<file path="config.mk">
export PLATFORM = asap7
export DESIGN_NAME = mesm6_ifetch
export DESIGN_NICKNAME = d
export VERILOG_FILES = /design/src/rtl/mesm6_ifetch.sv
export SDC_FILE = /design/constraint.sdc
export NUM_CORES = 1
export LEC_CHECK = 0
export ABC_CLOCK_PERIOD_IN_PS = 360
export BUFFER_PORTS_ARGS = -buffer_cell BUFx4_ASAP7_75t_R
export CAP_MARGIN = 20
export CORE_MARGIN = 1
export CORE_UTILIZATION = 30
export CORNER = BC
export CTS_CLUSTER_DIAMETER = 10
export DETAILED_ROUTE_END_ITERATION = 8
export MAX_ROUTING_LAYER = M5
export PLACE_DENSITY = 0.52
export SLEW_MARGIN = 40
export SYNTH_ARGS = -nofsm -noshare
export SYNTH_HDL_FRONTEND = slang
export SYNTH_SLANG_ARGS = --single-unit
</file>
<file path="constraint.sdc">
# times in ps, capacitances in fF
create_clock -name clk -period 360 [get_ports clk]
set_input_delay 36 -clock clk [delete_from_list [all_inputs] [get_ports clk]]
set_output_delay 36 -clock clk [all_outputs]
set_load 1 [all_outputs]
</file>
<file path="src/rtl/mesm6_ifetch.sv">
// mesm6_ifetch
// Instruction-fetch unit for the MESM-6 core. Holds LINES 48-bit instruction
// words in a fully associative cache. When PREFETCH is set, it fetches the word
// after the last demand word while the bus is otherwise idle.
//
// Ports
//   clk         rising-edge clock
//   reset_n     asynchronous active-low reset
//   req         sequencer wants the opcode at pc
//   pc          half-word PC; bit 0 selects left [47:24] / right [23:0] opcode
//   flush       invalidate every line
//   ready       combinational hit for the current pc
//   opcode      selected 24-bit opcode, 0 when not ready
//   ibus_fetch  instruction bus request, held until ibus_done
//   ibus_addr   word address of the bus request
//   ibus_input  48-bit word returned by the bus
//   ibus_done   one-cycle completion strobe
module mesm6_ifetch #(
  parameter int ADDR_W   = 15,
  parameter int LINES    = 4,
  parameter int PREFETCH = 1
) (
  input  logic              clk,
  input  logic              reset_n,
  input  logic              req,
  input  logic [ADDR_W:0]   pc,
  input  logic              flush,
  output logic              ready,
  output logic [23:0]       opcode,
  output logic              ibus_fetch,
  output logic [ADDR_W-1:0] ibus_addr,
  input  logic [47:0]       ibus_input,
  input  logic              ibus_done
);

  localparam int IDX_W = (LINES > 1) ? $clog2(LINES) : 1;
  localparam logic [IDX_W-1:0] LAST_IDX = IDX_W'(LINES - 1);

  typedef enum logic [1:0] {
    S_IDLE = 2'd0,
    S_FILL = 2'd1,
    S_PREF = 2'd2
  } state_e;

  state_e            state_q, state_d;
  logic [ADDR_W-1:0] fa_q, fa_d;
  logic [IDX_W-1:0]  rp_q, rp_d;
  logic [LINES-1:0]  valid_q, valid_d;
  logic              drop_q, drop_d;
  logic [ADDR_W-1:0] tag_q [LINES];
  logic [47:0]       data_q [LINES];
  logic [ADDR_W-1:0] w_q;
  logic              w_vld_q;
  logic              fsup_q;

  logic [ADDR_W-1:0] pc_word_s;
  logic [ADDR_W-1:0] nxt_word_s;
  logic              hit_s;
  logic [47:0]       hit_data_s;
  logic              nxt_cached_s;
  logic              fa_cached_s;
  logic [IDX_W-1:0]  victim_s;
  logic              free_s;
  logic              we_s;

  assign pc_word_s  = pc[ADDR_W:1];
  // Wraps naturally at 2^ADDR_W.
  assign nxt_word_s = w_q + ADDR_W'(1);

  // Tag compare for the demand pc, the prefetch candidate and the in-flight
  // fill address. Tags are unique, so OR-ing the masked data is a clean mux.
  always_comb begin
    hit_s        = 1'b0;
    hit_data_s   = 48'd0;
    nxt_cached_s = 1'b0;
    fa_cached_s  = 1'b0;
    for (int i = 0; i < LINES; i++) begin
      hit_s        = hit_s | (valid_q[i] & (tag_q[i] == pc_word_s));
      hit_data_s   = hit_data_s | (data_q[i] & {48{valid_q[i] & (tag_q[i] == pc_word_s)}});
      nxt_cached_s = nxt_cached_s | (valid_q[i] & (tag_q[i] == nxt_word_s));
      fa_cached_s  = fa_cached_s | (valid_q[i] & (tag_q[i] == fa_q));
    end
  end

  // Victim choice: lowest-index free line, otherwise the round-robin pointer.
  always_comb begin
    victim_s = rp_q;
    free_s   = 1'b0;
    for (int i = LINES - 1; i >= 0; i--) begin
      if (!valid_q[i]) begin
        victim_s = IDX_W'(i);
        free_s   = 1'b1;
      end else begin
        free_s = free_s;
      end
    end
  end

  assign ready      = req & hit_s;
  assign opcode     = ready ? (pc[0] ? hit_data_s[23:0] : hit_data_s[47:24]) : 24'd0;
  assign ibus_fetch = (state_q != S_IDLE);
  assign ibus_addr  = ibus_fetch ? fa_q : {ADDR_W{1'b0}};

  // Next-state logic: miss handling, prefetch launch, fill completion, flush.
  always_comb begin
    state_d = state_q;
    fa_d    = fa_q;
    rp_d    = rp_q;
    valid_d = valid_q;
    drop_d  = drop_q;
    we_s    = 1'b0;
    case (state_q)
      S_IDLE: begin
        if (req && !hit_s) begin
          state_d = S_FILL;
          fa_d    = pc_word_s;
        end else if ((PREFETCH != 0) && w_vld_q && !fsup_q && !flush && !nxt_cached_s) begin
          state_d = S_PREF;
          fa_d    = nxt_word_s;
        end else begin
          state_d = S_IDLE;
        end
      end
      S_FILL, S_PREF: begin
        if (ibus_done) begin
          state_d = S_IDLE;
          drop_d  = 1'b0;
          // A flushed transfer, or a word that is already present, is discarded.
          if (!flush && !drop_q && !fa_cached_s) begin
            we_s              = 1'b1;
            valid_d[victim_s] = 1'b1;
            if (!free_s) begin
              rp_d = (rp_q == LAST_IDX) ? {IDX_W{1'b0}} : rp_q + IDX_W'(1);
            end else begin
              rp_d = rp_q;
            end
          end else begin
            we_s = 1'b0;
          end
        end else if (flush) begin
          drop_d = 1'b1;
        end else begin
          drop_d = drop_q;
        end
      end
      default: begin
        state_d = S_IDLE;
      end
    endcase
    if (flush) begin
      valid_d = {LINES{1'b0}};
      rp_d    = {IDX_W{1'b0}};
    end else begin
      valid_d = valid_d;
    end
  end

  // Control state: FSM, fill address, replacement pointer, valid bits, drop flag.
  always_ff @(posedge clk or negedge reset_n) begin
    if (!reset_n) begin
      state_q <= S_IDLE;
      fa_q    <= {ADDR_W{1'b0}};
      rp_q    <= {IDX_W{1'b0}};
      valid_q <= {LINES{1'b0}};
      drop_q  <= 1'b0;
    end else begin
      state_q <= state_d;
      fa_q    <= fa_d;
      rp_q    <= rp_d;
      valid_q <= valid_d;
      drop_q  <= drop_d;
    end
  end

  // Line storage: only the victim line is written on a completed fill.
  always_ff @(posedge clk or negedge reset_n) begin
    if (!reset_n) begin
      for (int i = 0; i < LINES; i++) begin
        tag_q[i]  <= {ADDR_W{1'b0}};
        data_q[i] <= 48'd0;
      end
    end else if (we_s) begin
      tag_q[victim_s]  <= fa_q;
      data_q[victim_s] <= ibus_input;
    end else begin
      tag_q[victim_s] <= tag_q[victim_s];
    end
  end

  // Last demand word (prefetch base) and one-cycle prefetch suppression after flush.
  always_ff @(posedge clk or negedge reset_n) begin
    if (!reset_n) begin
      w_q     <= {ADDR_W{1'b0}};
      w_vld_q <= 1'b0;
      fsup_q  <= 1'b0;
    end else begin
      if (req) begin
        w_q     <= pc_word_s;
        w_vld_q <= 1'b1;
      end else begin
        w_q     <= w_q;
        w_vld_q <= w_vld_q;
      end
      fsup_q <= flush;
    end
  end

endmodule

</file>
==> Word level (Yosys, flattened, before mapping) <==
Index checks and enable logic that the tools add are counted.
{ "word_totals": {"register_bits": 293} }
{ "classes": {"n_addsub": 2, "n_lt_le_gt_ge": 4, "eq_ne": 17, "mux": 45, "bitwise_logic": 31, "reduce_logical": 25} }
{ "op_table": {"columns": ["operator", "count"], "rows": [
  ["bitwise AND 48 bit", 4],
  ["bitwise mux 192 bit", 1],
  ["equality test 15 bit", 12],
  ["bitwise OR 48 bit", 3],
  ["bitwise mux 60 bit", 2],
  ["demux 48 bit (select 2 bit)", 1],
  ["2-to-1 mux 15 bit", 6],
  ["2-to-1 mux 60 bit", 1],
  ["2-to-1 mux 24 bit", 2],
  ["2-to-1 mux 48 bit", 1],
  ["binary-select mux 15 bit (select 2 bit)", 1],
  ["demux 15 bit (select 2 bit)", 1],
  ["2-to-1 mux 2 bit", 13],
  ["2-to-1 mux 4 bit", 4],
  ["adder 15 x 1 -> 15 bit (second input constant)", 1],
  ["bitwise AND 1 bit", 13],
  ["2-to-1 mux 1 bit", 10],
  ["nonzero test 2 bit", 5],
  ["bitwise OR 1 bit", 9],
  ["logical AND 1 bit", 8],
  ["zero test 1 bit", 6],
  ["equality test 2 bit (second input constant)", 2],
  ["!= test 2 bit (second input constant)", 2],
  ["bitwise OR 4 bit", 1],
  ["14 further kinds", 15]
]} }

==> Logic depth before layout (Yosys ltp) <==
{ "logic_depth": {"ltp_word": 13, "depth_mapped": 14, "depth_no_buf": 9} }

==> Least setup slack after synthesis <==
No wires, ideal clock.
{ "synth_timing": {"path_kind": "register to register", "from": "register w_q[1]", "to": "register fa_q[0]", "arrival_ps": 331.1, "required_time_ps": 344.8, "slack_ps": 13.7, "path_stages_with_launch": 14, "period_less_slack_ps": 346.3, "path_cell_list": "DFFASRHQNx1 -> BUFx6f -> OR5x1 -> BUFx3 -> OA211x2 -> OR4x1 -> OR5x1 -> OR5x1 -> OR3x1 -> OA222x2 -> AO32x1 -> BUFx6f -> BUFx12f -> AOI22x1"} }
{ "synth_via": {"elab_chain_len": 10, "elab_cells_between_ends": 16, "classes_between": "add/sub: 1; eq/ne: 4; bitwise: 7; reduce/logical: 4"} }
{ "synth_rtl": {"columns": ["item", "line_no", "rtl"], "rows": [
  ["from (decl)", "52", "logic [ADDR_W-1:0] w_q;"],
  ["from (signal assigned)", "193", "w_q <= {ADDR_W{1'b0}};"],
  ["from (signal assigned)", "198", "w_q <= pc_word_s;"],
  ["from (signal assigned)", "201", "w_q <= w_q;"],
  ["adder 15 x 1 -> 15 bit *", "68", "assign nxt_word_s = w_q + ADDR_W'(1);"],
  ["equality test 15 bit", "80", "nxt_cached_s = nxt_cached_s | (valid_q[i] & (tag_q[i] == nxt_word_s));"],
  ["bitwise AND 1 bit", "80", null],
  ["bitwise OR 1 bit (2 in series)", "80", null],
  ["bitwise OR 1 bit *", "80", null],
  ["zero test 1 bit *", "117", "end else if ((PREFETCH != 0) && w_vld_q && !fsup_q && !flush && !nxt_cached_s) begin"],
  ["logical AND 1 bit *", "117", null],
  ["nonzero test 2 bit (no source line) *", null, null],
  ["AND reduction 2 bit (no source line) *", null, null],
  ["to (signal assigned)", "162", "fa_q <= {ADDR_W{1'b0}};"],
  ["to (decl)", "46", "logic [ADDR_W-1:0] fa_q, fa_d;"]
]} }
Every way passes the cells marked *; elsewhere a longest branch is shown, timed or not.
A chain may end at the register's enable or synchronous reset.

==> Final worst setup path <==
{ "layout_timing": {"from": "register tag_q[3] (netlist name)", "to": "output port opcode[21]"} }
{ "layout_via": {"elab_chain_len": 6, "elab_cells_between_ends": 8, "classes_between": "eq/ne: 1; mux: 2; bitwise: 5"} }
{ "layout_rtl": {"columns": ["item", "line_no", "rtl"], "rows": [
  ["from (decl)", "50", "logic [ADDR_W-1:0] tag_q [LINES];"],
  ["from (signal, indexed assignment)", "179", "tag_q[i] <= {ADDR_W{1'b0}};"],
  ["from (signal, indexed assignment)", "183", "tag_q[victim_s] <= fa_q;"],
  ["from (signal, indexed assignment)", "186", "tag_q[victim_s] <= tag_q[victim_s];"],
  ["equality test 15 bit *", "78, 79", null],
  ["bitwise AND 1 bit *", "78, 79", null],
  ["bitwise AND 48 bit", "79", "hit_data_s = hit_data_s | (data_q[i] & {48{valid_q[i] & (tag_q[i] == pc_word_s)}});"],
  ["bitwise OR 48 bit", "79", null],
  ["2-to-1 mux 24 bit", "100", "assign opcode = ready ? (pc[0] ? hit_data_s[23:0] : hit_data_s[47:24]) : 24'd0;"],
  ["2-to-1 mux 24 bit *", "100", null],
  ["to (decl)", "29", "output logic [23:0] opcode,"]
]} }
Marks and branches as above.

==> results by group <==
Run status
  – Status: finished, violations left
  – Violations in the final reports: setup timing

Timing
  – Fin. max-slew vios: 0
  – Final worst slack: -59.33 ps
  – Fmax: 2.385 GHz
  – Unrepaired setup endpoints after global routing: true
  – Fin Clk Skew: 9.655 ps
  – Slew headroom: 0.4264
  – # setup viols final: 25
  – Worst-margin pin slew: 183.6 ps
  – Tmin final: 419.3 ps
  – Fin crit share: 1.165
  – Final Hold Vio Count: 0

Routing
  – Via count: 18,800
  – Drt pass-1 iters: 4
  – WL final: 7077 um
  – Post-DRT Antenna Nets: 0
  – Vias per cell: 7.325
  – DRC viols: 0
  – DR iter-0 viols: 429
  – Routed length per placed instance: 2.758 um

Synthesis
  – Ys flop type: DFFASRHQNx1
  – Mapped cell area: 246.8 um^2
  – Dominant cell type by area after synthesis: DFFASRHQNx1
  – Sequential fraction of the synthesis area: 0.4500
  – Most common library cells after synthesis: DFFASRHQNx1 (293), AO21x1 (231), NOR2x1 (218)
  – Mapped Avg Cell Area: 0.1502 um^2
  – #FFs+latches synth: 293
  – Number of synthesis warnings: 1
  – Main area contributors after synthesis: DFFASRHQNx1 (45%), AO21x1 (8.2%), NOR2x1 (7.7%)
  – Synth top area share: 0.4500
  – Yosys cell types: 41
  – Syn Inst Count: 1,643
  – Count leader, synth: DFFASRHQNx1
  – Async SR Flop Fraction: 1.000

Finish
  – Post-layout util: 0.3846
  – P&R area growth vs syn: 26.44%
  – Share of layout cells above drive strength 1: 0.3873
  – Area of the multi-input gates: 121.7 um^2
  – Register Area: 111.1 um^2
  – Final instance area: 312.1 um^2
  – Fill count: 3,856
  – Non-Filler Instances: 2,566
  – Fin nets: 2,354
  – # diodes: 0

Floorplanning
  – Die height: 30.68 um
  – Ports: 110
  – Full die area: 941.4 um^2
  – Initial core utilization: 0.3042
  – Die X: 30.68 um
  – # rows: 105
  – Core box area: 811.4 um^2

Critical path
  – CP Max Fanout: 5
  – Reg2reg start: w_q[0]
  – CP Launch Type: register
  – Worst EP required: 324 ps
  – R2R Path End: fa_q[9]
  – Reg2reg setup slack: 1 ps
  – Worst-case reg-to-reg path depth: 11
  – Critical path endpoint category: output pin
  – Setup CP Type: reg -> out
  – Critical Path AT: 383 ps

Clock network
  – Skew-Pair Late Insertion Delay: 76 ps
  – H-tree depth: 1
  – Clk sinks: 293
  – Root Buffer: BUFx8
  – Clk buf depth: 3
  – CTS tree: built
  – Clock Pin Slew Worst Setup and Hold Paths: 19 ps
  – CTS Buf Count: 25

GRT
  – Largest net degree at the start of global routing: 82
  – Vias in the first global route: 16,710
  – First-pass GRT wire length: 10,290 um
  – Total track usage: 0.1150
  – GRT overflow: 0

Placement
  – Pre-CTS setup slack: 5.317 ps
  – DP Area: 283.5 um^2
  – DP HPWL: 4849 um
  – Placed insts: 2,319
  – Port-buffer cells: 109
  – GP Congestion: 0.6384

Power and ir drop
  – PwrDens: 14,920 mW/mm^2
  – Pleak: 189.7 nW
  – Largest vdd supply drop: 5.950 mV
  – Tot Pwr: 4.655 mW

Flow run
  – Max-cap violations: 0

Min path
  – Hold WC Path Type: in -> async
-- metrics by stage --
| stage | hold WS (ps) | setup TNS, ps |
|---|---|---|
| finish | 0.3290 | -1320 |
| global route | 0.6954 | -1539 |
| CTS | 0.01810 | -1361 |
| detailed placement | 36.21 | 0 |
| global placement | 36.27 | 0 |
| floorplan | 19.10 | 0 |
-- worst max path at each step --
stage                   start    endpoint  depth (start not counted)
floorplan              w_q[1]     fa_q[0]                         13
global placement       pc[13]  opcode[20]                         12
detailed placement     pc[13]  opcode[15]                         12
CTS                 tag_q[11]  opcode[15]                         11
global route        tag_q[11]  opcode[15]                         11
finish               tag_q[3]  opcode[21]                         11
-- cell families after synthesis --
logic type      after synthesis  synth area share
simple gates                498            0.1844
xor+xnor                    144           0.09375
other cells                   1         0.0001772
flops                       293            0.4500
buf+inv                     230           0.05919
compound gates              477            0.2124
-- state kept, by name, indices dropped and copies added (netlist names) --
register,count
drop_q,1
tag_q,60
fa_q,15
valid_q,4
rp_q,2
w_vld_q,1
w_q,15
fsup_q,1
data_q,192
state_q,2
-- placed cells by master (no fill, tap or decap), types with 44 or more instances in the layout --
master         n
DFFASRHQNx1  293
TIEHIx1      293
AO21x1       231
NOR2x1       218
BUFx2        176
BUFx3        124
INVx1         94
BUFx4         88
XNOR2x2       86
NAND2x1       64
AND2x2        59
XOR2x2        55
OA21x2        55
OA211x2       52
OR3x1         50
OA222x2       49
BUFx6f        44
-- power breakdown --
group	leakage, nW	internal [mW]	total [mW]	switching, mW
Combinational	144	0.931	1.63	0.703
Sequential	36.2	1.50	1.75	0.253
Clock	9.80	0.687	1.27	0.582
-- layout make-up --
type,count,area share
multi-input cells,1119,0.3900
flip-flops and latches,293,0.3559
repair buffers,458,0.1379
tie cells,293,0.04107
clock buffers,29,0.02621
well taps,263,0.02457
inverters,95,0.01341
clock inverters,16,0.01093
-- critical path, stage by stage, from the launching register on --
cell and delay, ps:
DFFASRHQNx1 46, XNOR2x2 28, OR4x1 27, OR5x1 26, OR5x1 39, BUFx6f 22, BUFx6f 19, OA222x2 22
OA211x2 27, OR3x1 24, INVx1 9, BUFx4f 13
-- what timing repair did --
item,in CTS,in global routing
endpoints found under the hold margin,245,0
pin swaps,57,42
setup endpoints to repair,25,48
setup buffers,4,14
hold buffers,175,0
resized for setup,42,15
cloned,7,2
-- routing by layer --
| metal | vias to the layer above | track usage | wire length, um |
|---|---|---|---|
| M1 | 6654 | - | - |
| M2 | 11010 | 0.2226 | 2941 |
| M3 | 1036 | 0.1788 | 3442 |
| M4 | 96 | 0.01811 | 578 |
| M5 | 0 | 0.01011 | 115 |
| M6 | 0 | - | 0 |
| M7 | - | - | 0 |
Power figures use the tool's default switching activity.
